The PDK used here is ASAP7 with modified .lib files: the timing, capacitance and power values were changed, while the .lef, .gds and wire RC files are unchanged. All results below are for the modified .lib, and differ from what the original PDK gives.

<file path="config.mk">
export PLATFORM = asap7
export DESIGN_NAME = multicycle_control_unit
export DESIGN_NICKNAME = d
export VERILOG_FILES = /design/src/rtl/rv32_ctrl_pkg.sv /design/src/rtl/multicycle_control_unit_ctrl_output_decode.sv /design/src/rtl/multicycle_control_unit.sv
export SDC_FILE = /design/constraint.sdc
export NUM_CORES = 1
export LEC_CHECK = 0
export BC_NLDM_LIB_FILES = /design/modified/asap7sc7p5t_AO_RVT_FF_nldm_211120.lib /design/modified/asap7sc7p5t_INVBUF_RVT_FF_nldm_220122.lib /design/modified/asap7sc7p5t_OA_RVT_FF_nldm_211120.lib /design/modified/asap7sc7p5t_SIMPLE_RVT_FF_nldm_211120.lib /design/modified/asap7sc7p5t_SEQ_RVT_FF_nldm_220123.lib
export BUFFER_PORTS_ARGS = -buffer_cell BUFx2_ASAP7_75t_R
export CORE_MARGIN = 0.5
export CORE_UTILIZATION = 40
export CORNER = BC
export DETAILED_ROUTE_END_ITERATION = 6
export MAX_ROUTING_LAYER = M5
export PLACE_DENSITY_LB_ADDON = 0.15
export SLEW_MARGIN = 25
export SYNTH_ARGS = -nofsm -noshare
export SYNTH_HDL_FRONTEND = slang
export SYNTH_HIERARCHICAL = 1
export SYNTH_MINIMUM_KEEP_SIZE = 0
export SYNTH_SLANG_ARGS = --single-unit
</file>
<file path="constraint.sdc">
# times in ps, capacitances in fF
create_clock -name i_clk -period 302 [get_ports i_clk]
set_clock_uncertainty 20 [all_clocks]
set_input_delay 15.1 -clock i_clk [delete_from_list [all_inputs] [get_ports i_clk]]
set_output_delay 15.1 -clock i_clk [all_outputs]
set_load 3 [all_outputs]
</file>
<file path="src/rtl/rv32_ctrl_pkg.sv">
// Shared opcodes, state encoding and control codes for the
// multi-cycle RV32I control unit.
package rv32_ctrl_pkg;

  localparam logic [6:0] OP_R      = 7'b0110011;
  localparam logic [6:0] OP_IMM    = 7'b0010011;
  localparam logic [6:0] OP_LOAD   = 7'b0000011;
  localparam logic [6:0] OP_STORE  = 7'b0100011;
  localparam logic [6:0] OP_BRANCH = 7'b1100011;
  localparam logic [6:0] OP_JAL    = 7'b1101111;
  localparam logic [6:0] OP_JALR   = 7'b1100111;
  localparam logic [6:0] OP_LUI    = 7'b0110111;
  localparam logic [6:0] OP_AUIPC  = 7'b0010111;

  typedef enum logic [3:0] {
    S_FETCH    = 4'd0,
    S_DECODE   = 4'd1,
    S_EXEC_R   = 4'd2,
    S_EXEC_I   = 4'd3,
    S_ALU_WB   = 4'd4,
    S_MEM_ADDR = 4'd5,
    S_MEM_RD   = 4'd6,
    S_MEM_WB   = 4'd7,
    S_MEM_WR   = 4'd8,
    S_BRANCH   = 4'd9,
    S_JAL      = 4'd10,
    S_JALR     = 4'd11,
    S_JAL_WB   = 4'd12,
    S_LUI      = 4'd13,
    S_AUIPC    = 4'd14,
    S_ILLEGAL  = 4'd15
  } state_e;

  localparam logic [1:0] ALU_ADD   = 2'b00;
  localparam logic [1:0] ALU_SUB   = 2'b01;
  localparam logic [1:0] ALU_FUNCT = 2'b10;
  localparam logic [1:0] ALU_PASSB = 2'b11;

  localparam logic [1:0] SRCA_PC    = 2'b00;
  localparam logic [1:0] SRCA_RS1   = 2'b01;
  localparam logic [1:0] SRCA_OLDPC = 2'b10;
  localparam logic [1:0] SRCA_ZERO  = 2'b11;

  localparam logic [1:0] SRCB_RS2  = 2'b00;
  localparam logic [1:0] SRCB_IMM  = 2'b01;
  localparam logic [1:0] SRCB_FOUR = 2'b10;

  localparam logic [1:0] RES_ALUOUT = 2'b00;
  localparam logic [1:0] RES_MEM    = 2'b01;
  localparam logic [1:0] RES_ALU    = 2'b10;

  function automatic state_e decode_next(input logic [6:0] op);
    state_e s;
    case (op)
      OP_R:      s = S_EXEC_R;
      OP_IMM:    s = S_EXEC_I;
      OP_LOAD:   s = S_MEM_ADDR;
      OP_STORE:  s = S_MEM_ADDR;
      OP_BRANCH: s = S_BRANCH;
      OP_JAL:    s = S_JAL;
      OP_JALR:   s = S_JALR;
      OP_LUI:    s = S_LUI;
      OP_AUIPC:  s = S_AUIPC;
      default:   s = S_ILLEGAL;
    endcase
    return s;
  endfunction

endpackage

</file>
<file path="src/rtl/multicycle_control_unit_ctrl_output_decode.sv">
// State -> control vector decode; only the FETCH/MEM strobes
// and the branch PC write look at the live inputs.
module ctrl_output_decode
  import rv32_ctrl_pkg::*;
(
  input  logic [3:0] i_state,
  input  logic       i_zero,
  input  logic       i_mem_ready,
  output logic       o_pc_write,
  output logic       o_ir_write,
  output logic       o_addr_src,
  output logic       o_mem_read,
  output logic       o_mem_write,
  output logic       o_reg_write,
  output logic [1:0] o_alu_src_a,
  output logic [1:0] o_alu_src_b,
  output logic [1:0] o_alu_op,
  output logic [1:0] o_result_src,
  output logic       o_instr_done
);

  always_comb begin
    o_pc_write   = 1'b0;
    o_ir_write   = 1'b0;
    o_addr_src   = 1'b0;
    o_mem_read   = 1'b0;
    o_mem_write  = 1'b0;
    o_reg_write  = 1'b0;
    o_alu_src_a  = SRCA_PC;
    o_alu_src_b  = SRCB_RS2;
    o_alu_op     = ALU_ADD;
    o_result_src = RES_ALUOUT;
    o_instr_done = 1'b0;
    case (i_state)
      S_FETCH: begin
        o_mem_read  = 1'b1;
        o_ir_write  = i_mem_ready;
        o_pc_write  = i_mem_ready;
        o_alu_src_b = SRCB_FOUR;
      end
      S_DECODE: begin
        o_alu_src_a = SRCA_OLDPC;
        o_alu_src_b = SRCB_IMM;
      end
      S_EXEC_R: begin
        o_alu_src_a = SRCA_RS1;
        o_alu_op    = ALU_FUNCT;
      end
      S_EXEC_I: begin
        o_alu_src_a = SRCA_RS1;
        o_alu_src_b = SRCB_IMM;
        o_alu_op    = ALU_FUNCT;
      end
      S_ALU_WB, S_MEM_WB: begin
        o_reg_write  = 1'b1;
        o_instr_done = 1'b1;
        o_result_src = (i_state == S_MEM_WB) ? RES_MEM : RES_ALUOUT;
      end
      S_MEM_ADDR, S_JALR: begin
        o_alu_src_a = SRCA_RS1;
        o_alu_src_b = SRCB_IMM;
      end
      S_MEM_RD: begin
        o_mem_read = 1'b1;
        o_addr_src = 1'b1;
      end
      S_MEM_WR: begin
        o_mem_write  = 1'b1;
        o_addr_src   = 1'b1;
        o_instr_done = i_mem_ready;
      end
      S_BRANCH: begin
        o_alu_src_a  = SRCA_RS1;
        o_alu_op     = ALU_SUB;
        o_pc_write   = i_zero;
        o_instr_done = 1'b1;
      end
      S_JAL, S_JAL_WB: begin
        // link value is old PC + 4; PC loads the registered target
        o_alu_src_a  = SRCA_OLDPC;
        o_alu_src_b  = SRCB_FOUR;
        o_reg_write  = 1'b1;
        o_pc_write   = 1'b1;
        o_instr_done = 1'b1;
        o_result_src = (i_state == S_JAL) ? RES_ALU : RES_ALUOUT;
      end
      S_LUI: begin
        o_alu_src_a = SRCA_ZERO;
        o_alu_src_b = SRCB_IMM;
        o_alu_op    = ALU_PASSB;
      end
      S_AUIPC: begin
        o_alu_src_a = SRCA_OLDPC;
        o_alu_src_b = SRCB_IMM;
      end
      default: ;
    endcase
  end

endmodule

</file>
<file path="src/rtl/multicycle_control_unit.sv">
// Multi-cycle RV32I control FSM with memory wait timeout.
// Define PERF_COUNTERS_EN to add cycle/instret counters.
module multicycle_control_unit
  import rv32_ctrl_pkg::*;
#(
  parameter int ALU_OP_W    = 2,
  parameter int MEM_TIMEOUT = 15
) (
  input  logic                i_clk,
  input  logic                i_rst,
  input  logic [6:0]          i_opcode,
  input  logic                i_zero,
  input  logic                i_mem_ready,
  output logic                o_pc_write,
  output logic                o_ir_write,
  output logic                o_addr_src,
  output logic                o_mem_read,
  output logic                o_mem_write,
  output logic                o_reg_write,
  output logic [1:0]          o_alu_src_a,
  output logic [1:0]          o_alu_src_b,
  output logic [ALU_OP_W-1:0] o_alu_op,
  output logic [1:0]          o_result_src,
  output logic                o_instr_done,
  output logic                o_error,
`ifdef PERF_COUNTERS_EN
  output logic [31:0]         o_cycle_count,
  output logic [31:0]         o_instret_count,
`endif
  output logic [3:0]          o_state
);

  localparam int CNT_W =
    (MEM_TIMEOUT > 1) ? $clog2(MEM_TIMEOUT) : 1;
  localparam bit TO_EN = (MEM_TIMEOUT != 0);

  state_e     r_state;
  logic       r_error;
  logic [CNT_W-1:0] r_wait_cnt;

  logic w_pc_write, w_ir_write, w_mem_read;
  logic w_mem_write, w_reg_write, w_instr_done;
  logic [1:0] w_alu_op;
  logic w_wait_state, w_waiting, w_timeout;

  assign w_wait_state = (r_state == S_FETCH) ||
                        (r_state == S_MEM_RD) ||
                        (r_state == S_MEM_WR);
  assign w_waiting = w_wait_state && !i_mem_ready;
  assign w_timeout = TO_EN && w_waiting &&
    (r_wait_cnt == CNT_W'(MEM_TIMEOUT - 1));

  always_ff @(posedge i_clk) begin
    if (i_rst) begin
      r_state    <= S_FETCH;
      r_error    <= 1'b0;
      r_wait_cnt <= '0;
    end else if (w_timeout) begin
      r_state    <= S_ILLEGAL;
      r_error    <= 1'b1;
      r_wait_cnt <= '0;
    end else begin
      r_wait_cnt <= w_waiting ? r_wait_cnt + 1'b1 : '0;
      case (r_state)
        S_FETCH:
          if (i_mem_ready) r_state <= S_DECODE;
        S_DECODE: begin
          r_state <= decode_next(i_opcode);
          if (decode_next(i_opcode) == S_ILLEGAL)
            r_error <= 1'b1;
        end
        S_EXEC_R, S_EXEC_I, S_LUI, S_AUIPC:
          r_state <= S_ALU_WB;
        S_MEM_ADDR:
          r_state <= (i_opcode == OP_STORE) ? S_MEM_WR : S_MEM_RD;
        S_MEM_RD:
          if (i_mem_ready) r_state <= S_MEM_WB;
        S_MEM_WR:
          if (i_mem_ready) r_state <= S_FETCH;
        S_JALR:
          r_state <= S_JAL_WB;
        S_ILLEGAL: begin
          r_state <= S_ILLEGAL;
          r_error <= 1'b1;
        end
        default:
          r_state <= S_FETCH;
      endcase
    end
  end

  ctrl_output_decode u_dec (
    .i_state      (r_state),
    .i_zero       (i_zero),
    .i_mem_ready  (i_mem_ready),
    .o_pc_write   (w_pc_write),
    .o_ir_write   (w_ir_write),
    .o_addr_src   (o_addr_src),
    .o_mem_read   (w_mem_read),
    .o_mem_write  (w_mem_write),
    .o_reg_write  (w_reg_write),
    .o_alu_src_a  (o_alu_src_a),
    .o_alu_src_b  (o_alu_src_b),
    .o_alu_op     (w_alu_op),
    .o_result_src (o_result_src),
    .o_instr_done (w_instr_done)
  );

  // enables are forced low while reset is held
  assign o_pc_write   = w_pc_write   & ~i_rst;
  assign o_ir_write   = w_ir_write   & ~i_rst;
  assign o_mem_read   = w_mem_read   & ~i_rst;
  assign o_mem_write  = w_mem_write  & ~i_rst;
  assign o_reg_write  = w_reg_write  & ~i_rst;
  assign o_instr_done = w_instr_done & ~i_rst;
  assign o_alu_op     = ALU_OP_W'(w_alu_op);
  assign o_error      = r_error;
  assign o_state      = r_state;

`ifdef PERF_COUNTERS_EN
  logic [31:0] r_cycle_count;
  logic [31:0] r_instret_count;

  always_ff @(posedge i_clk) begin
    if (i_rst) begin
      r_cycle_count   <= '0;
      r_instret_count <= '0;
    end else begin
      r_cycle_count <= r_cycle_count + 32'd1;
      if (w_instr_done)
        r_instret_count <= r_instret_count + 32'd1;
    end
  end

  assign o_cycle_count   = r_cycle_count;
  assign o_instret_count = r_instret_count;
`endif

endmodule

</file>
<file path="asap7_excerpts/config.mk">
# Some lines of asap7/config.mk
# A value set with ?= is a default, which the design's own settings replace.
export DONT_USE_CELLS          = *x1p*_ASAP7* *xp*_ASAP7*
export DONT_USE_CELLS          += SDF* ICG*
export MIN_ROUTING_LAYER       ?= M2
export MIN_CLK_ROUTING_LAYER   ?= M4
export MAX_ROUTING_LAYER       ?= M7
</file>
<file path="asap7_excerpts/tech.lef">
# Some lines of asap7/lef/asap7_tech_1x_201209.lef
LAYER M1
  TYPE ROUTING ;
  DIRECTION VERTICAL ;
  PITCH 0.036 ;
  WIDTH 0.018 ;
END M1
LAYER M2
  TYPE ROUTING ;
  DIRECTION HORIZONTAL ;
  WIDTH 0.018 ;
  PITCH 0.045 0.036 ;
END M2
LAYER M3
  TYPE ROUTING ;
  DIRECTION VERTICAL ;
  PITCH 0.036 ;
  WIDTH 0.018 ;
END M3
LAYER M4
  TYPE ROUTING ;
  DIRECTION HORIZONTAL ;
  PITCH 0.048 ;
  WIDTH 0.024 ;
END M4
LAYER M5
  TYPE ROUTING ;
  DIRECTION VERTICAL ;
  PITCH 0.048 ;
  WIDTH 0.024 ;
END M5
LAYER M6
  TYPE ROUTING ;
  DIRECTION HORIZONTAL ;
  PITCH 0.064 ;
  WIDTH 0.032 ;
END M6
LAYER M7
  TYPE ROUTING ;
  DIRECTION VERTICAL ;
  PITCH 0.064 ;
  WIDTH 0.032 ;
  TYPE ROUTING ;
  DIRECTION VERTICAL ;
END M7
# Some lines of asap7/lef/asap7sc7p5t_28_R_1x_220121a.lef
SITE asap7sc7p5t
  CLASS CORE ;
  SIZE 0.054 BY 0.270 ;
END asap7sc7p5t
</file>
<file path="asap7_excerpts/setRC.tcl">
# Some lines of asap7/setRC.tcl
# kohm/um and fF/um, for estimates until the routed wires are extracted.
set_layer_rc -layer M2 -resistance 4.62311E-02 -capacitance 1.84542E-01
set_layer_rc -layer M3 -resistance 3.63251E-02 -capacitance 1.53955E-01
set_layer_rc -layer M4 -resistance 2.03083E-02 -capacitance 1.89434E-01
set_layer_rc -layer M5 -resistance 1.93005E-02 -capacitance 1.71593E-01
set_layer_rc -layer M6 -resistance 1.18619E-02 -capacitance 1.76146E-01
set_layer_rc -layer M7 -resistance 1.25311E-02 -capacitance 1.47030E-01
set_wire_rc -signal -resistance 3.23151E-02 -capacitance 1.73323E-01
set_wire_rc -clock -resistance 5.13971E-02 -capacitance 1.44549E-01
</file>
<file path="asap7_excerpts/modified/cells.lib">
/* modified .lib (not the original values) */
/* Excerpt of the modified library that the flow read. It holds, for a selection of cell families,
   the type with the most instances after synthesis (run 1). It also covers part of the worst setup
   path after synthesis (run 1). Some of that path's arcs have their delay table, with only the
   index points near the path's slews and loads. Where several tables fit an arc's edges, the
   slowest sets its delay; tables that set no delay on this path are left out. The other tables are
   samples, cut to their first index points. Units and nominal conditions, the same in each file,
   are given once. Everything else is left out. */
/* /design/modified/asap7sc7p5t_AO_RVT_FF_nldm_211120.lib (modified) */
library (asap7sc7p5t_AO_RVT_FF_nldm_211120) {
  delay_model : table_lookup;
  capacitive_load_unit (1,ff);
  leakage_power_unit : "1pW";
  time_unit : "1ps";
  voltage_unit : "1V";
  nom_voltage : 0.77;
  lu_table_template (delay_template_7x7_x1) {
    variable_1 : input_net_transition;
    variable_2 : total_output_net_capacitance;
  }
  power_lut_template (power_template_7x7_x1) {
    variable_1 : input_transition_time;
    variable_2 : total_output_net_capacitance;
  }
  cell (AO21x1_ASAP7_75t_R) {
    area : 0.08748;
    leakage_power () {
      value : 77.0942;
    }
    pin (Y) {
      direction : output;
      function : "(A1 * A2) + (B)";
      internal_power () {
        related_pin : "B";
        when : "(!A1 * !A2)";
        rise_power (power_template_7x7_x1) {
          index_1 ("5, 10");
          index_2 ("0.72, 1.44");
          values ( \
            "0.125809, 0.131727", \
            "0.119768, 0.124638" \
          );
        }
      }
    }
    pin (A1) {
      direction : input;
      capacitance : 0.713009;
    }
    pin (A2) {
      direction : input;
      capacitance : 0.729299;
    }
    pin (B) {
      direction : input;
      capacitance : 0.729632;
    }
  }
  cell (AO21x2_ASAP7_75t_R) {
    area : 0.10206;
    pin (Y) {
      direction : output;
      function : "(A1 * A2) + (B)";
      timing () {
        related_pin : "B";
        timing_sense : positive_unate;
        timing_type : combinational;
        when : "(!A1 * A2)";
        cell_fall (delay_template_7x7_x1) {
          index_1 ("5, 10");
          index_2 ("1.44, 2.88");
          values ( \
            "11.816, 13.4303", \
            "12.5486, 14.1684" \
          );
        }
      }
    }
    pin (A1) {
      direction : input;
      capacitance : 0.71258;
    }
    pin (A2) {
      direction : input;
      capacitance : 0.730892;
    }
    pin (B) {
      direction : input;
      capacitance : 0.731183;
    }
  }
}
/* /design/modified/asap7sc7p5t_INVBUF_RVT_FF_nldm_220122.lib (modified) */
library (asap7sc7p5t_INVBUF_RVT_FF_nldm_211120) {
  lu_table_template (delay_template_7x7_x1) {
    variable_1 : input_net_transition;
    variable_2 : total_output_net_capacitance;
  }
  cell (BUFx6f_ASAP7_75t_R) {
    area : 0.1458;
    leakage_power () {
      value : 229.618;
    }
    pin (Y) {
      direction : output;
      function : "A";
      timing () {
        related_pin : "A";
        timing_sense : positive_unate;
        timing_type : combinational;
        cell_fall (delay_template_7x7_x1) {
          index_1 ("10, 20");
          index_2 ("5.76, 11.52, 23.04");
          values ( \
            "12.8863, 15.2607, 19.4335", \
            "15.5528, 17.8837, 22.0542" \
          );
        }
      }
    }
    pin (A) {
      direction : input;
      capacitance : 1.66645;
    }
  }
  cell (INVx1_ASAP7_75t_R) {
    area : 0.04374;
    leakage_power () {
      value : 32.9424;
    }
    pin (Y) {
      direction : output;
      function : "!A";
      timing () {
        related_pin : "A";
        timing_sense : negative_unate;
        timing_type : combinational;
        cell_rise (delay_template_7x7_x1) {
          index_1 ("5, 10");
          index_2 ("2.88, 5.76, 11.52");
          values ( \
            "7.0007, 11.8392, 21.511", \
            "8.05645, 12.9202, 22.5725" \
          );
        }
        cell_fall (delay_template_7x7_x1) {
          index_1 ("10, 20, 40");
          index_2 ("2.88, 5.76");
          values ( \
            "7.27661, 11.5037", \
            "9.1897, 13.5995", \
            "11.9644, 17.4399" \
          );
        }
      }
    }
    pin (A) {
      direction : input;
      capacitance : 0.854645;
    }
  }
}
/* /design/modified/asap7sc7p5t_OA_RVT_FF_nldm_211120.lib (modified) */
library (asap7sc7p5t_OA_RVT_FF_nldm_211120) {
  lu_table_template (delay_template_7x7_x1) {
    variable_1 : input_net_transition;
    variable_2 : total_output_net_capacitance;
  }
  cell (OA211x2_ASAP7_75t_R) {
    area : 0.11664;
    leakage_power () {
      value : 61.5272;
    }
    pin (Y) {
      direction : output;
      function : "(A1 * B * C) + (A2 * B * C)";
      timing () {
        related_pin : "A1";
        timing_sense : positive_unate;
        timing_type : combinational;
        cell_rise (delay_template_7x7_x1) {
          index_1 ("5, 10");
          index_2 ("1.44, 2.88");
          values ( \
            "12.7769, 14.6807", \
            "13.7139, 15.5546" \
          );
        }
      }
    }
    pin (A1) {
      direction : input;
      capacitance : 0.497873;
    }
    pin (A2) {
      direction : input;
      capacitance : 0.524785;
    }
    pin (B) {
      direction : input;
      capacitance : 0.402056;
    }
    pin (C) {
      direction : input;
      capacitance : 0.41148;
    }
  }
}
/* /design/modified/asap7sc7p5t_SIMPLE_RVT_FF_nldm_211120.lib (modified) */
library (asap7sc7p5t_SIMPLE_RVT_FF_nldm_250407) {
  lu_table_template (delay_template_7x7) {
    variable_1 : input_net_transition;
    variable_2 : total_output_net_capacitance;
  }
  power_lut_template (power_template_7x7) {
    variable_1 : input_transition_time;
    variable_2 : total_output_net_capacitance;
  }
  cell (AND2x2_ASAP7_75t_R) {
    area : 0.08748;
    cell_leakage_power : 47.5225;
    leakage_power () {
      value : 47.5225;
    }
    pin (Y) {
      direction : output;
      function : "(A * B)";
      internal_power () {
        related_pin : "B";
        rise_power (power_template_7x7) {
          index_1 ("5, 10");
          index_2 ("1.44, 2.88");
          values ( \
            "0.508177, 0.525147", \
            "0.500493, 0.515326" \
          );
        }
      }
    }
    pin (A) {
      direction : input;
      capacitance : 0.520285;
    }
    pin (B) {
      direction : input;
      capacitance : 0.53085;
    }
  }
  cell (AND3x2_ASAP7_75t_R) {
    area : 0.10206;
    pin (Y) {
      direction : output;
      function : "(A * B * C)";
      timing () {
        related_pin : "B";
        timing_sense : positive_unate;
        timing_type : combinational;
        cell_fall (delay_template_7x7) {
          index_1 ("10, 20");
          index_2 ("1.44, 2.88, 5.76");
          values ( \
            "8.54862, 9.81918, 12.0346", \
            "10.4042, 11.6846, 13.9097" \
          );
        }
      }
    }
    pin (A) {
      direction : input;
      capacitance : 0.601796;
    }
    pin (B) {
      direction : input;
      capacitance : 0.563348;
    }
    pin (C) {
      direction : input;
      capacitance : 0.593877;
    }
  }
  cell (NAND2x1_ASAP7_75t_R) {
    area : 0.08748;
    cell_leakage_power : 45.2741;
    leakage_power () {
      value : 45.2741;
    }
    pin (Y) {
      direction : output;
      function : "(!A) + (!B)";
      timing () {
        related_pin : "A";
        timing_sense : negative_unate;
        timing_type : combinational;
        cell_rise (delay_template_7x7) {
          index_1 ("5, 10");
          index_2 ("0.72, 1.44, 2.88");
          values ( \
            "4.49787, 5.65918, 7.91659", \
            "5.44851, 6.61676, 8.88954" \
          );
        }
      }
    }
    pin (A) {
      direction : input;
      capacitance : 1.34872;
    }
    pin (B) {
      direction : input;
      capacitance : 1.35069;
    }
  }
  cell (NOR2x1_ASAP7_75t_R) {
    area : 0.08748;
    cell_leakage_power : 22.9365;
    leakage_power () {
      value : 22.9365;
    }
    pin (Y) {
      direction : output;
      function : "(!A * !B)";
      timing () {
        related_pin : "A";
        timing_sense : negative_unate;
        timing_type : combinational;
        cell_rise (delay_template_7x7) {
          index_1 ("5, 10");
          index_2 ("0.72, 1.44, 2.88");
          values ( \
            "4.66781, 5.96741, 8.50925", \
            "5.50625, 6.84733, 9.40188" \
          );
        }
      }
    }
    pin (A) {
      direction : input;
      capacitance : 0.91513;
    }
    pin (B) {
      direction : input;
      capacitance : 0.92752;
    }
  }
  cell (OR3x1_ASAP7_75t_R) {
    area : 0.08748;
    cell_leakage_power : 50.2366;
    leakage_power () {
      value : 50.2366;
    }
    pin (Y) {
      direction : output;
      function : "(A) + (B) + (C)";
      timing () {
        related_pin : "A";
        timing_sense : positive_unate;
        timing_type : combinational;
        cell_rise (delay_template_7x7) {
          index_1 ("5, 10, 20");
          index_2 ("0.72, 1.44, 2.88");
          values ( \
            "5.19248, 6.27437, 8.30222", \
            "5.92394, 7.00721, 9.03895", \
            "6.92307, 8.02194, 10.0815" \
          );
        }
      }
    }
    pin (A) {
      direction : input;
      capacitance : 0.764823;
    }
    pin (B) {
      direction : input;
      capacitance : 0.717429;
    }
    pin (C) {
      direction : input;
      capacitance : 0.756134;
    }
  }
  cell (XNOR2x2_ASAP7_75t_R) {
    area : 0.16038;
    cell_leakage_power : 111.143;
    leakage_power () {
      value : 111.143;
    }
    pin (Y) {
      direction : output;
      function : "(A * B) + (!A * !B)";
      timing () {
        related_pin : "A";
        timing_sense : non_unate;
        timing_type : combinational;
        cell_rise (delay_template_7x7) {
          index_1 ("5, 10, 20");
          index_2 ("1.44, 2.88, 5.76");
          values ( \
            "16.7956, 18.6322, 21.9295", \
            "17.7315, 19.5724, 22.8665", \
            "19.3694, 21.2081, 24.5106" \
          );
        }
      }
    }
    pin (A) {
      direction : input;
      capacitance : 0.919904;
    }
    pin (B) {
      direction : input;
      capacitance : 0.862189;
    }
  }
}
/* /design/modified/asap7sc7p5t_SEQ_RVT_FF_nldm_220123.lib (modified) */
library (asap7sc7p5t_SEQ_RVT_FF_nldm_220123) {
  lu_table_template (delay_template_7x7) {
    variable_1 : input_net_transition;
    variable_2 : total_output_net_capacitance;
  }
  power_lut_template (passive_power_template_7x1) {
    variable_1 : input_transition_time;
  }
  cell (DFFHQNx1_ASAP7_75t_R) {
    area : 0.2916;
    leakage_power () {
      value : 105.489;
    }
    pin (QN) {
      direction : output;
      function : "IQN";
      timing () {
        related_pin : "CLK";
        timing_sense : non_unate;
        timing_type : rising_edge;
        cell_fall (delay_template_7x7) {
          index_1 ("5, 10, 20");
          index_2 ("1.44, 2.88");
          values ( \
            "21.1155, 24.5236", \
            "22.0171, 25.426", \
            "23.6195, 27.0249" \
          );
        }
      }
    }
    pin (CLK) {
      direction : input;
      capacitance : 0.459369;
      internal_power () {
        when : "(!D * !QN)";
        fall_power (passive_power_template_7x1) {
          index_1 ("5, 10, 20");
          values ( \
            "0.503657, 0.499592, 0.495973" \
          );
        }
      }
    }
    pin (D) {
      direction : input;
      capacitance : 0.546788;
    }
    ff (IQN,IQNN) {
      clocked_on : "CLK";
      next_state : "!D";
    }
  }
}
</file>
Results with the modified .lib:
# After elaboration in Yosys (flattened, before gate mapping)
# Cells that the tools add are included.
totals:
  regBits: 9
  inputBits: 11
op_classes:
  add_sub_neg: 1
  n_eq_ne: 30
  muxes: 26
  n_bitwise: 8
  n_reduce_logical: 23
op_table:
  columns: ["cell", "n"]
  rows:
  - ["case mux 4 bit (8 select lines)", 2]
  - ["equality test 4 bit, second input constant", 10]
  - ["2-to-1 mux 4 bit", 8]
  - ["equality test 7 x 6 -> 1 bit, second input constant", 3]
  - ["equality test 7 bit, second input constant", 3]
  - ["equality test 4 x 3 -> 1 bit, second input constant", 4]
  - ["equality test 7 x 5 -> 1 bit, second input constant", 2]
  - ["!= test 3 bit, second input constant", 4]
  - ["case mux 2 bit (3 select lines)", 2]
  - ["OR reduction 2 bit", 6]
  - ["OR reduction 4 bit", 3]
  - ["OR reduction 5 bit", 2]
  - ["equality test 4 x 2 -> 1 bit, second input constant", 2]
  - ["2-to-1 mux 1 bit", 8]
  - ["case mux 2 bit (2 select lines)", 2]
  - ["equality test 7 x 2 -> 1 bit, second input constant", 1]
  - ["AND 1 bit", 6]
  - ["OR reduction 3 bit", 2]
  - ["OR reduction 6 bit", 1]
  - ["adder 4 x 1 -> 4 bit, second input constant", 1]
  - ["equality test 4 x 1 -> 1 bit, second input constant", 1]
  - ["zero test 4 bit", 1]
  - ["case mux 1 bit (2 select lines)", 2]
  - ["case mux 1 bit (3 select lines)", 1]
  - ["8 further kinds", 11]

# Depth between registers and ports, before layout
# Gate-level depths: netlist (run 1).
logic_depth:
  depth_word: 11
  depth_mapped: 7

# Cells and area by module
# The synthesis (run 1) kept the hierarchy.
by_module_without_submodules:
  columns: ["mod", "instances", "cells_per_inst", "area_per_inst_um2", "seq_area_each_um2"]
  rows:
  - ["multicycle_control_unit", 1, 94, 10.789, 2.624]
  - ["ctrl_output_decode", 1, 50, 4.695, 0.000]

# Least setup slack after synthesis (run 1)
# Ideal clock, no wire load.
synth_timing:
  path_type: "reg2out"
  startpoint: "reg r_state[1], in the netlist o_state[1]"
  endpoint: "out o_pc_write"
  arrival_ps: 109.4
  required_ps: 266.9
  slack_ps: 157.5
  stages_incl_launch_ff: 8
  path_buffers: 1
  cell_sequence: "DFFHQNx1 -> BUFx6f -> INVx1 -> INVx1 -> AND3x2 -> AO32x1 -> AO21x2 -> AND2x2"
synth_via:
  elab_chain_cells: 4
synth_rtl:
  columns: ["item", "line_no", "text"]
  rows:
  - ["start, declared", "multicycle_control_unit.sv:37", "state_e r_state;"]
  - ["start signal, assigned", "multicycle_control_unit.sv:68", "r_state <= decode_next(i_opcode);"]
  - ["start signal, assigned", "multicycle_control_unit.sv:75", "r_state <= (i_opcode == OP_STORE) ? S_MEM_WR : S_MEM_RD;"]
  - ["equality test 4 bit", "multicycle_control_unit_ctrl_output_decode.sv:34", "case (i_state)"]
  - ["OR reduction 2 bit", "multicycle_control_unit_ctrl_output_decode.sv:34", null]
  - ["case mux 1 bit (3 select lines) *", "multicycle_control_unit_ctrl_output_decode.sv:34", null]
  - ["named net w_pc_write", "multicycle_control_unit.sv:41", "logic w_pc_write, w_ir_write, w_mem_read;"]
  - ["AND 1 bit *", "multicycle_control_unit.sv:110", "assign o_pc_write = w_pc_write & ~i_rst;"]
  - ["end, declared", "multicycle_control_unit.sv:14", "output logic o_pc_write,"]
# Mark *: on every way through the listed nets, which the timed path passes. The rest lies on a longest branch.

# Worst setup path in the final report (run 1)
# Ends and elaborated chain as after synthesis.

# Cells and area after synthesis (run 1), for the excerpt's cell types
synth_cell_usage:
  columns: ["lib_cell", "n", "total_area_um2"]
  rows:
  - ["AND2x2", 19, 1.662]
  - ["INVx1", 17, 0.744]
  - ["AO21x1", 15, 1.312]
  - ["NOR2x1", 12, 1.050]
  - ["DFFHQNx1", 9, 2.624]
  - ["OA211x2", 8, 0.933]
  - ["OR3x1", 7, 0.612]
  - ["NAND2x1", 6, 0.525]
  - ["BUFx6f", 4, 0.583]
  - ["XNOR2x2", 2, 0.321]
  - ["AND3x2", 1, 0.102]
  - ["AO21x2", 1, 0.102]
  - ["other types (19)", 43, 4.913]
  - ["total", 144, 15.484]

# Worst setup path after synthesis (run 1), arc by arc
# Ideal clock, no wire load.
synth_path_start:
  path_type: "reg2out"
  launch_clk_at_ps: 0.0
synth_arcs:
  columns: ["lib_cell", "arc", "edge_in_out", "input_transition_ps", "load_fF", "cell_delay_ps", "t_out_ps"]
  rows:
  - ["DFFHQNx1", "CLK->QN", "rise->fall", 0.0, 1.66, 20.7, 20.7]
  - ["BUFx6f", "A->Y", "fall->fall", 10.9, 7.49, 13.8, 34.6]
  - ["INVx1", "A->Y", "fall->rise", 8.4, 7.36, 15.3, 49.8]
  - ["INVx1", "A->Y", "rise->fall", 28.9, 4.31, 12.8, 62.7]
  - ["AND3x2", "B->Y", "fall->fall", 17.0, 3.59, 11.7, 74.4]
  - ["AO32x1", "A3->Y", "fall->fall", 7.1, 0.73, 14.5, 88.9]
  - ["AO21x2", "B->Y", "fall->fall", 5.7, 0.53, 10.9, 99.8]
  - ["AND2x2", "B->Y", "fall->fall", 3.9, 3.00, 9.6, 109.4]
synth_path_end:
  arrival_ps: 109.4
  required_ps: 266.9
  slack_ps: 157.5

Results with the modified .lib:
==> results of run 1 <==
## how the worst max path moves through the flow
stage | startpoint | to | cells after the start
after floorplan | o_state[1]$_SDFFE_PP0P_ | o_pc_write | 7
after global placement | o_state[1]$_SDFFE_PP0P_ | o_pc_write | 7
after detailed placement | o_state[1]$_SDFFE_PP0P_ | o_pc_write | 7
after CTS | o_state[1]$_SDFFE_PP0P_ | o_pc_write | 7
after global routing | o_state[1]$_SDFFE_PP0P_ | o_pc_write | 7
final | o_state[1]$_SDFFE_PP0P_ | o_pc_write | 7
## flip-flops by register name (all words and copies together) (netlist names)
register	cells
o_error	1
o_state	4
r_wait_cnt	4
## worst max-delay path: stages, from the launching register on
cell and delay [ps]:
DFFHQNx1 34, INVx1 28, INVx1 17, AND3x2 11, AO32x1 14, AO21x2 11
AND2x2 7, BUFx2 13
## cell families (layout without fill, tap and decap cells)
family,after synthesis,count (layout),share of synthesized area [%]
AND/OR/NAND/NOR,63,63,36.3
AO/OA/AOI/OAI,44,44,32.5
buffers and inverters,24,53,10.2
flip-flops,9,9,16.9
XOR/XNOR,4,4,4.14
## metrics by stage
step / utilization, % / power [mW] / instance area [um^2] / instances / setup slack [ps]
2_1_floorplan: - / 0.411 / 15.5 / 144 / 158
5_1_grt: 50.8 / 0.509 / 18.6 / 217 / 95.2
3_3_place_gp: 49.6 / 0.457 / 18.1 / 211 / 132
4_1_cts: 50.8 / 0.491 / 18.6 / 217 / 103
3_5_place_dp: 49.6 / 0.457 / 18.1 / 211 / 132
6_report: 50.8 / 0.489 / 18.6 / 217 / 101
## layer usage
layer / part of all wire [%] / up-vias / global-route usage [%] / wire length (um)
M1: - / 561 / - / -
M2: 42 / 729 / 18.6 / 131
M3: 47 / 73 / 15.1 / 146
M4: 5.4 / 22 / 1.49 / 17
M5: 5.4 / 0 / 3.70 / 17
M6: 0 / 0 / - / 0
M7: 0 / - / - / 0
## final cells by class
class                           instances  share of cell area, %
Clock buffer                            4                   1.57
Tap cell                               44                   6.91
Timing Repair Buffer                   32                   12.6
Multi-Input combinational cell        111                   60.8
Sequential cell                         9                   14.1
Inverter                               17                   4.01
## synth_stat cells, types with 2 or more instances
cell      count  area share (%)
AND3x1       14             7.9
AO21x1       15             8.5
DFFHQNx1      9              17
AOI21x1       3             2.3
AO32x1        4             3.0
AO221x1       2             1.9
AND2x2       19              11
BUFx6f        4             3.8
OA21x2        4             2.6
XOR2x2        2             2.1
NOR2x1       12             6.8
OR3x1         7             4.0
NAND2x1       6             3.4
XNOR2x2       2             2.1
BUFx3         2             1.1
INVx1        17             4.8
OA211x2       8             6.0
## power breakdown
part | internal [mW] | leakage [nW] | total, mW | switching, mW
logic | 0.173 | 7.20 | 0.382 | 0.209
registers | 0.0483 | 1.03 | 0.0755 | 0.0272
clock network | 0.0158 | 0.153 | 0.0322 | 0.0164
total | 0.237 | 8.38 | 0.489 | 0.252
==> impl_metrics.ini, run 1 <==
[floorplan]
die_h_um = 7.22
io_pins = 31
dieArea_um2 = 52.1
die_x_um = 7.22
start_util_pct = 42.3
rows = 22
fp.coreArea_um2 = 36.6

[power]
ir_drop_uv = 5120
power_leakage_nw = 8.38
powerDensity_nw_per_um2 = 26400

[hold_path]
worst_hold_startpoint = i_rst
min_path_cells = 4
worst_hold_path.endpoint = o_error$_SDFFE_PP0P_
hold_path_class = in2reg

[clocking]
clock_path_buffers = 2
cts_tree = built
path_clk_slew_ps = 12
clk_latency_ps = 25
clock_sinks = 9
htreeDepth = 1
cts.repair.resized = 0
numCtsBuffers = 3
cts_setup_buffers = 0
hold_buffers = 2
clockRootBuffer = BUFx2

[sta]
hold_viol_final = 0
post-route-period-util_pct = 66.5
whs_ps = 3.66
slew_headroom_pct = 80.7
slew_violations = 0
min_period_ps = 201
setup_viol = 0
finalSetupTns_ps = 0
rsz0062_at_grt = false
fmax_ghz = 4.98
worstMarginPinSlew_ps = 61.9

[detailed_routing]
viasPerCell = 6.38
drt-initial-drc-count = 27
dr_total_vias = 1385
wire_per_inst_um = 1.44
drc = 0
dr.pass1.iters = 4
drtAntennaViolNets = 0
totalWireLength_um = 313

[yosys]
synth_area_um2 = 15.5
synth-seq-cells = 9
synth_cell_type_count = 31
syn_area_per_cell_um2 = 0.108
postSynthCellCount = 144
async_flop_share_pct = 0
seq_area_frac_synth_pct = 16.9
synth_warnings = 33
synthesis.nets = 155
synth_ff_type = DFFHQNx1

[finish]
multi_input_area_um2 = 11.3
num-fill-cells = 218
layout-drive-gt1-share_pct = 45.1
seq_area_um2 = 2.62
mostFrequentLayoutCells = BUFx2 (36), AND2x2 (19), INVx1 (17)
final_common_cell = BUFx2
diodes = 0
final_nets = 185
area_delta_synth_final_pct = 19.9

[global_routing]
grt_max_degree = 17
overflow = 0
grt_util_all_layers_pct = 10.4
grt_pass1_wl_um = 524
grt_pass1_vias = 1288

[worst_setup_path]
end_kind = output port
cp_max_fo = 15
crit_type = reg2out
r2r-start = o_state[0]$_SDFFE_PP0P_
critPathArrivalTime_ps = 166
r2r-end = o_state[2]$_SDFFE_PP0P_
cp.required_ps = 267
rr_worst_depth = 4
r2r_slack_ps = 166
setup.worst_path.start_class = register

[flow_run]
maxCapViolations = 0

[run_status]
outcome = completed

[placement]
gp_congestion = 0.517
place_hpwl_um = 233
port_buffers = 30
Power figures use the tool's default switching activity.
==> run 2: changes to the inputs <==
==> constraint.sdc (replaced) <==
# times in ps, capacitances in fF
create_clock -name i_clk -period 180 [get_ports i_clk]
set_clock_uncertainty 20 [all_clocks]
set_input_delay 9 -clock i_clk [delete_from_list [all_inputs] [get_ports i_clk]]
set_output_delay 9 -clock i_clk [all_outputs]
set_load 3 [all_outputs]
Results with the modified .lib:
==> impl_metrics.ini, run 2 (same netlist as run 1, synthesis figures left out) <==
[run_status]
outcome = completed

[sta]
setup_slack_ps = 10.1
finalSetupTns_ps = 0
post-route-period-util_pct = 94.4
worstMarginPinSlew_ps = 43.9
fmax_ghz = 5.88
slew_headroom_pct = 86.3
slew_violations = 0
hold_viol_final = 0
min_period_ps = 170
setup_viol = 0
rsz0062_at_grt = false

[floorplan]
fp.coreArea_um2 = 36.6
rows = 22
start_util_pct = 42.3
io_pins = 31
die_h_um = 7.22
die_x_um = 7.22
dieArea_um2 = 52.1

[detailed_routing]
wl_m4_um = 25
dr_total_vias = 1381
viasPerCell = 6.22
wire_per_inst_um = 1.44
totalWireLength_um = 320
drc = 0
drt-initial-drc-count = 23
dr.pass1.iters = 2
drtAntennaViolNets = 0
wl_m3_um = 155
drt-m2-wl_um = 122

[worst_setup_path]
cp_slowest_stage_delay_ps = 31
cp_top_family = buffers and inverters
crit_slowest_cell = DFFHQNx1
critPathArrivalTime_ps = 141
path_buf_inv = 4
path_cells = INVx2 -> BUFx3 -> XOR2x2 -> OR3x1 -> INVx1 -> AND2x2 -> BUFx2
cp_max_fo = 9
r2r_slack_ps = 49
end_kind = output port
cp.required_ps = 151
setup.worst_path.start_class = register
crit_type = reg2out

[global_routing]
grt_pass1_vias = 1358
grt_max_degree = 17
grt_util_all_layers_pct = 11.2
grt_pass1_wl_um = 564
overflow = 0

[placement]
pre_cts_ws_ps = 31.8
place_hpwl_um = 250
gp_congestion = 0.523
port_buffers = 30
dp.cells = 216

[flow_run]
maxCapViolations = 0

[finish]
multi_input_area_um2 = 11.3
layout-drive-gt1-share_pct = 47.8
final_nets = 190
mostFrequentLayoutCells = BUFx2 (36), AND2x2 (19), INVx1 (15), AO21x1 (15), AND3x1 (14)
fin_cells = 222
seq_area_um2 = 2.62
final_common_cell = BUFx2
area_delta_synth_final_pct = 22.9
diodes = 0
num-fill-cells = 206

[power]
powerDensity_nw_per_um2 = 44900
power_leakage_nw = 8.79
power.total_uw = 853
ir_drop_uv = 8930

[clocking]
htreeDepth = 1
clock_sinks = 9
clockRootBuffer = BUFx2
numCtsBuffers = 3
path_clk_slew_ps = 11
clock_path_buffers = 2
clk_latency_ps = 25
cts_tree = built

[hold_path]
hold_path_class = in2reg
run 2: routing by layer:
layer | global-route usage (%) | share of wire [%]
M7 | - | 0
M6 | - | 0
M5 | 3.79 | 5.0
M4 | 1.91 | 7.8
M3 | 16.6 | 48
M2 | 19.5 | 38
run 2: timing repair:
action | in CTS | in global routing
hold buffers | 2 | 0
setup buffers | 0 | 0
resized for setup | 0 | 2
endpoints found under the setup margin | 0 | 3
endpoints found under the hold margin | 9 | 0
run 2: stage by stage:
stage	hold WS [ps]	area (um^2)	utilization [%]
2_1_floorplan	-5.32	15.5	-
3_3_place_gp	6.99	18.6	50.8
3_5_place_dp	7.33	18.6	50.8
4_1_cts	0.0865	19.0	52.0
5_1_grt	1.50	19.0	52.0
6_report	1.18	19.0	52.0
run 2: layout make-up:
cell class,instances,area share [%]
Clock buffer,4,1.53
Multi-Input combinational cell,111,59.3
Timing Repair Buffer,37,14.6
Sequential cell,9,13.8
Tap cell,44,6.74
Inverter,17,4.06
run 2: power breakdown:
group	switching, mW	internal (mW)
Combinational	0.379	0.312
Sequential	0.0286	0.0810
Clock	0.0267	0.0265
run 2: worst reg2reg max path, stage by stage, from the launching register on:
cell      delay, ps
DFFHQNx1         32
INVx2            11
BUFx3            18
OA211x2          20
AO221x1          13
OA211x2          14
run 2: path summary, 6_finish.rpt:
path                             from                  endpoint  depth (start not counted)
max           o_state[2]$_SDFFE_PP0P_                o_mem_read                          7
min                             i_rst  r_wait_cnt[2]$_SDFF_PP0_                          5
max reg2reg   o_state[2]$_SDFFE_PP0P_   o_state[2]$_SDFFE_PP0P_                          5
min reg2reg  r_wait_cnt[2]$_SDFF_PP0_  r_wait_cnt[2]$_SDFF_PP0_                          2
==> run 3: changes to the inputs <==
--- a/constraint.sdc
+++ b/constraint.sdc
@@ -3,4 +3,4 @@
 set_clock_uncertainty 20 [all_clocks]
 set_input_delay 9 -clock i_clk [delete_from_list [all_inputs] [get_ports i_clk]]
 set_output_delay 9 -clock i_clk [all_outputs]
-set_load 3 [all_outputs]
+set_load 1 [all_outputs]
Results with the modified .lib:
==> impl_metrics.ini, run 3 (same netlist as run 1, synthesis figures left out) <==
[run_status]
outcome = completed

[worst_setup_path]
crit_start = o_state[2]$_SDFFE_PP0P_
critPathArrivalTime_ps = 144
critPathCapture = o_mem_read
crit_type = reg2out
cp.required_ps = 151
rr_worst_depth = 5
cp_max_fo = 9
setup.worst_path.start_class = register
end_kind = output port
r2r-start = o_state[2]$_SDFFE_PP0P_
r2r_slack_ps = 44
r2r-end = o_state[2]$_SDFFE_PP0P_

[hold_path]
worst_hold_startpoint = i_rst
hold_path_class = in2reg

[clocking]
cts_tree = built
path_clk_slew_ps = 13
clock_path_buffers = 2
clk_latency_ps = 25
numCtsBuffers = 3
clockRootBuffer = BUFx2
htreeDepth = 1
cts_setup_buffers = 0
clock_sinks = 9

[detailed_routing]
dr.pass1.iters = 4
totalWireLength_um = 317
drtAntennaViolNets = 0
wire_per_inst_um = 1.43
drt-m2-wl_um = 125
dr_total_vias = 1430
wl_m3_um = 150
wl_m4_um = 26
viasPerCell = 6.44
drt-initial-drc-count = 32
top_layer_used = M5
drc = 0

[sta]
fmax_ghz = 5.79
setup_viol = 0
hold_viol_final = 0
whs_ps = 1.04
slew_headroom_pct = 86.2
worstMarginPinSlew_ps = 44.3
setup_slack_ps = 7.24
slew_violations = 0
finalSetupTns_ps = 0
rsz0062_at_grt = false
min_period_ps = 173
post-route-period-util_pct = 96.0

[floorplan]
fp.coreArea_um2 = 36.6
rows = 22
die_x_um = 7.22
start_util_pct = 42.3
dieArea_um2 = 52.1
io_pins = 31
die_h_um = 7.22

[placement]
port_buffers = 30
gp_congestion = 0.524
place_hpwl_um = 246
pre_cts_ws_ps = 35.7

[global_routing]
overflow = 0
grt_pass1_wl_um = 534
grt_util_all_layers_pct = 10.5
grt_max_degree = 17
grt_pass1_vias = 1314

[power]
power_leakage_nw = 8.81
ir_drop_uv = 8560
powerDensity_nw_per_um2 = 42200

[finish]
final_nets = 190
mostFrequentLayoutCells = BUFx2 (35), AND2x2 (19), INVx1 (16)
layout-drive-gt1-share_pct = 47.2
area_delta_synth_final_pct = 23.1
utilization_pct = 52.1
final_common_cell = BUFx2
diodes = 0

[flow_run]
maxCapViolations = 0
[run 3: changes by cell type in the layout (fill, tap and decap cells not counted)]
cell    previous run  this run
INVx2              2         1
BUFx2             36        35
INVx1             15        16
BUFx4f             0         1
[run 3: final cells by class]
class                   instances  area, um^2
inverters                      17       0.758
well taps                      44        1.28
fillers                       203        17.5
clock buffers                   4       0.335
repair buffers                 37        2.77
flip-flops and latches          9        2.62
multi-input cells             111        11.3
[run 3: worst min path at each step]
| stage | to | cells after the start |
|---|---|---|
| after global placement | r_wait_cnt[2]$_SDFF_PP0_ | 3 |
| final | r_wait_cnt[2]$_SDFF_PP0_ | 5 |
| after detailed placement | r_wait_cnt[2]$_SDFF_PP0_ | 3 |
| after CTS | r_wait_cnt[2]$_SDFF_PP0_ | 5 |
| after floorplan | r_wait_cnt[2]$_SDFF_PP0_ | 2 |
| after global routing | r_wait_cnt[2]$_SDFF_PP0_ | 5 |
[run 3: through the flow]
stage | cell area (um^2) | power, mW | instances
global placement | 18.6 | 0.742 | 216
detailed placement | 18.6 | 0.741 | 216
global route | 19.1 | 0.840 | 222
CTS | 19.0 | 0.805 | 222
finish | 19.1 | 0.805 | 222
floorplan | 15.5 | 0.636 | 144
[run 3: per-layer routing]
metal  global-route usage (%)  vias to the layer above
M2                       19.1                      741
M7                          -                        -
M5                       2.99                        0
M1                          -                      571
M3                       15.5                       97
M4                       1.58                       21
M6                          -                        0
[run 3: critical path, cell delays in order, from the launching register on]
cell	delay, ps
DFFHQNx1	30
INVx1	16
BUFx3	21
XOR2x2	17
OR3x1	11
INVx1	3
AND2x2	8
BUFx2	10
[run 3: what timing repair did]
action / in CTS / in global routing
setup endpoints to repair: 0 / 1
hold buffers: 2 / 0
hold endpoints to repair: 9 / 0
gates resized for setup: 0 / 1
[run 3: report_power, final]
part / leakage (nW) / total, mW / switching [mW] / internal (mW)
sequential: 1.03 / 0.108 / 0.0271 / 0.0809
clock: 0.191 / 0.0610 / 0.0289 / 0.0321
combinational: 7.59 / 0.636 / 0.326 / 0.310
total: 8.81 / 0.805 / 0.382 / 0.423
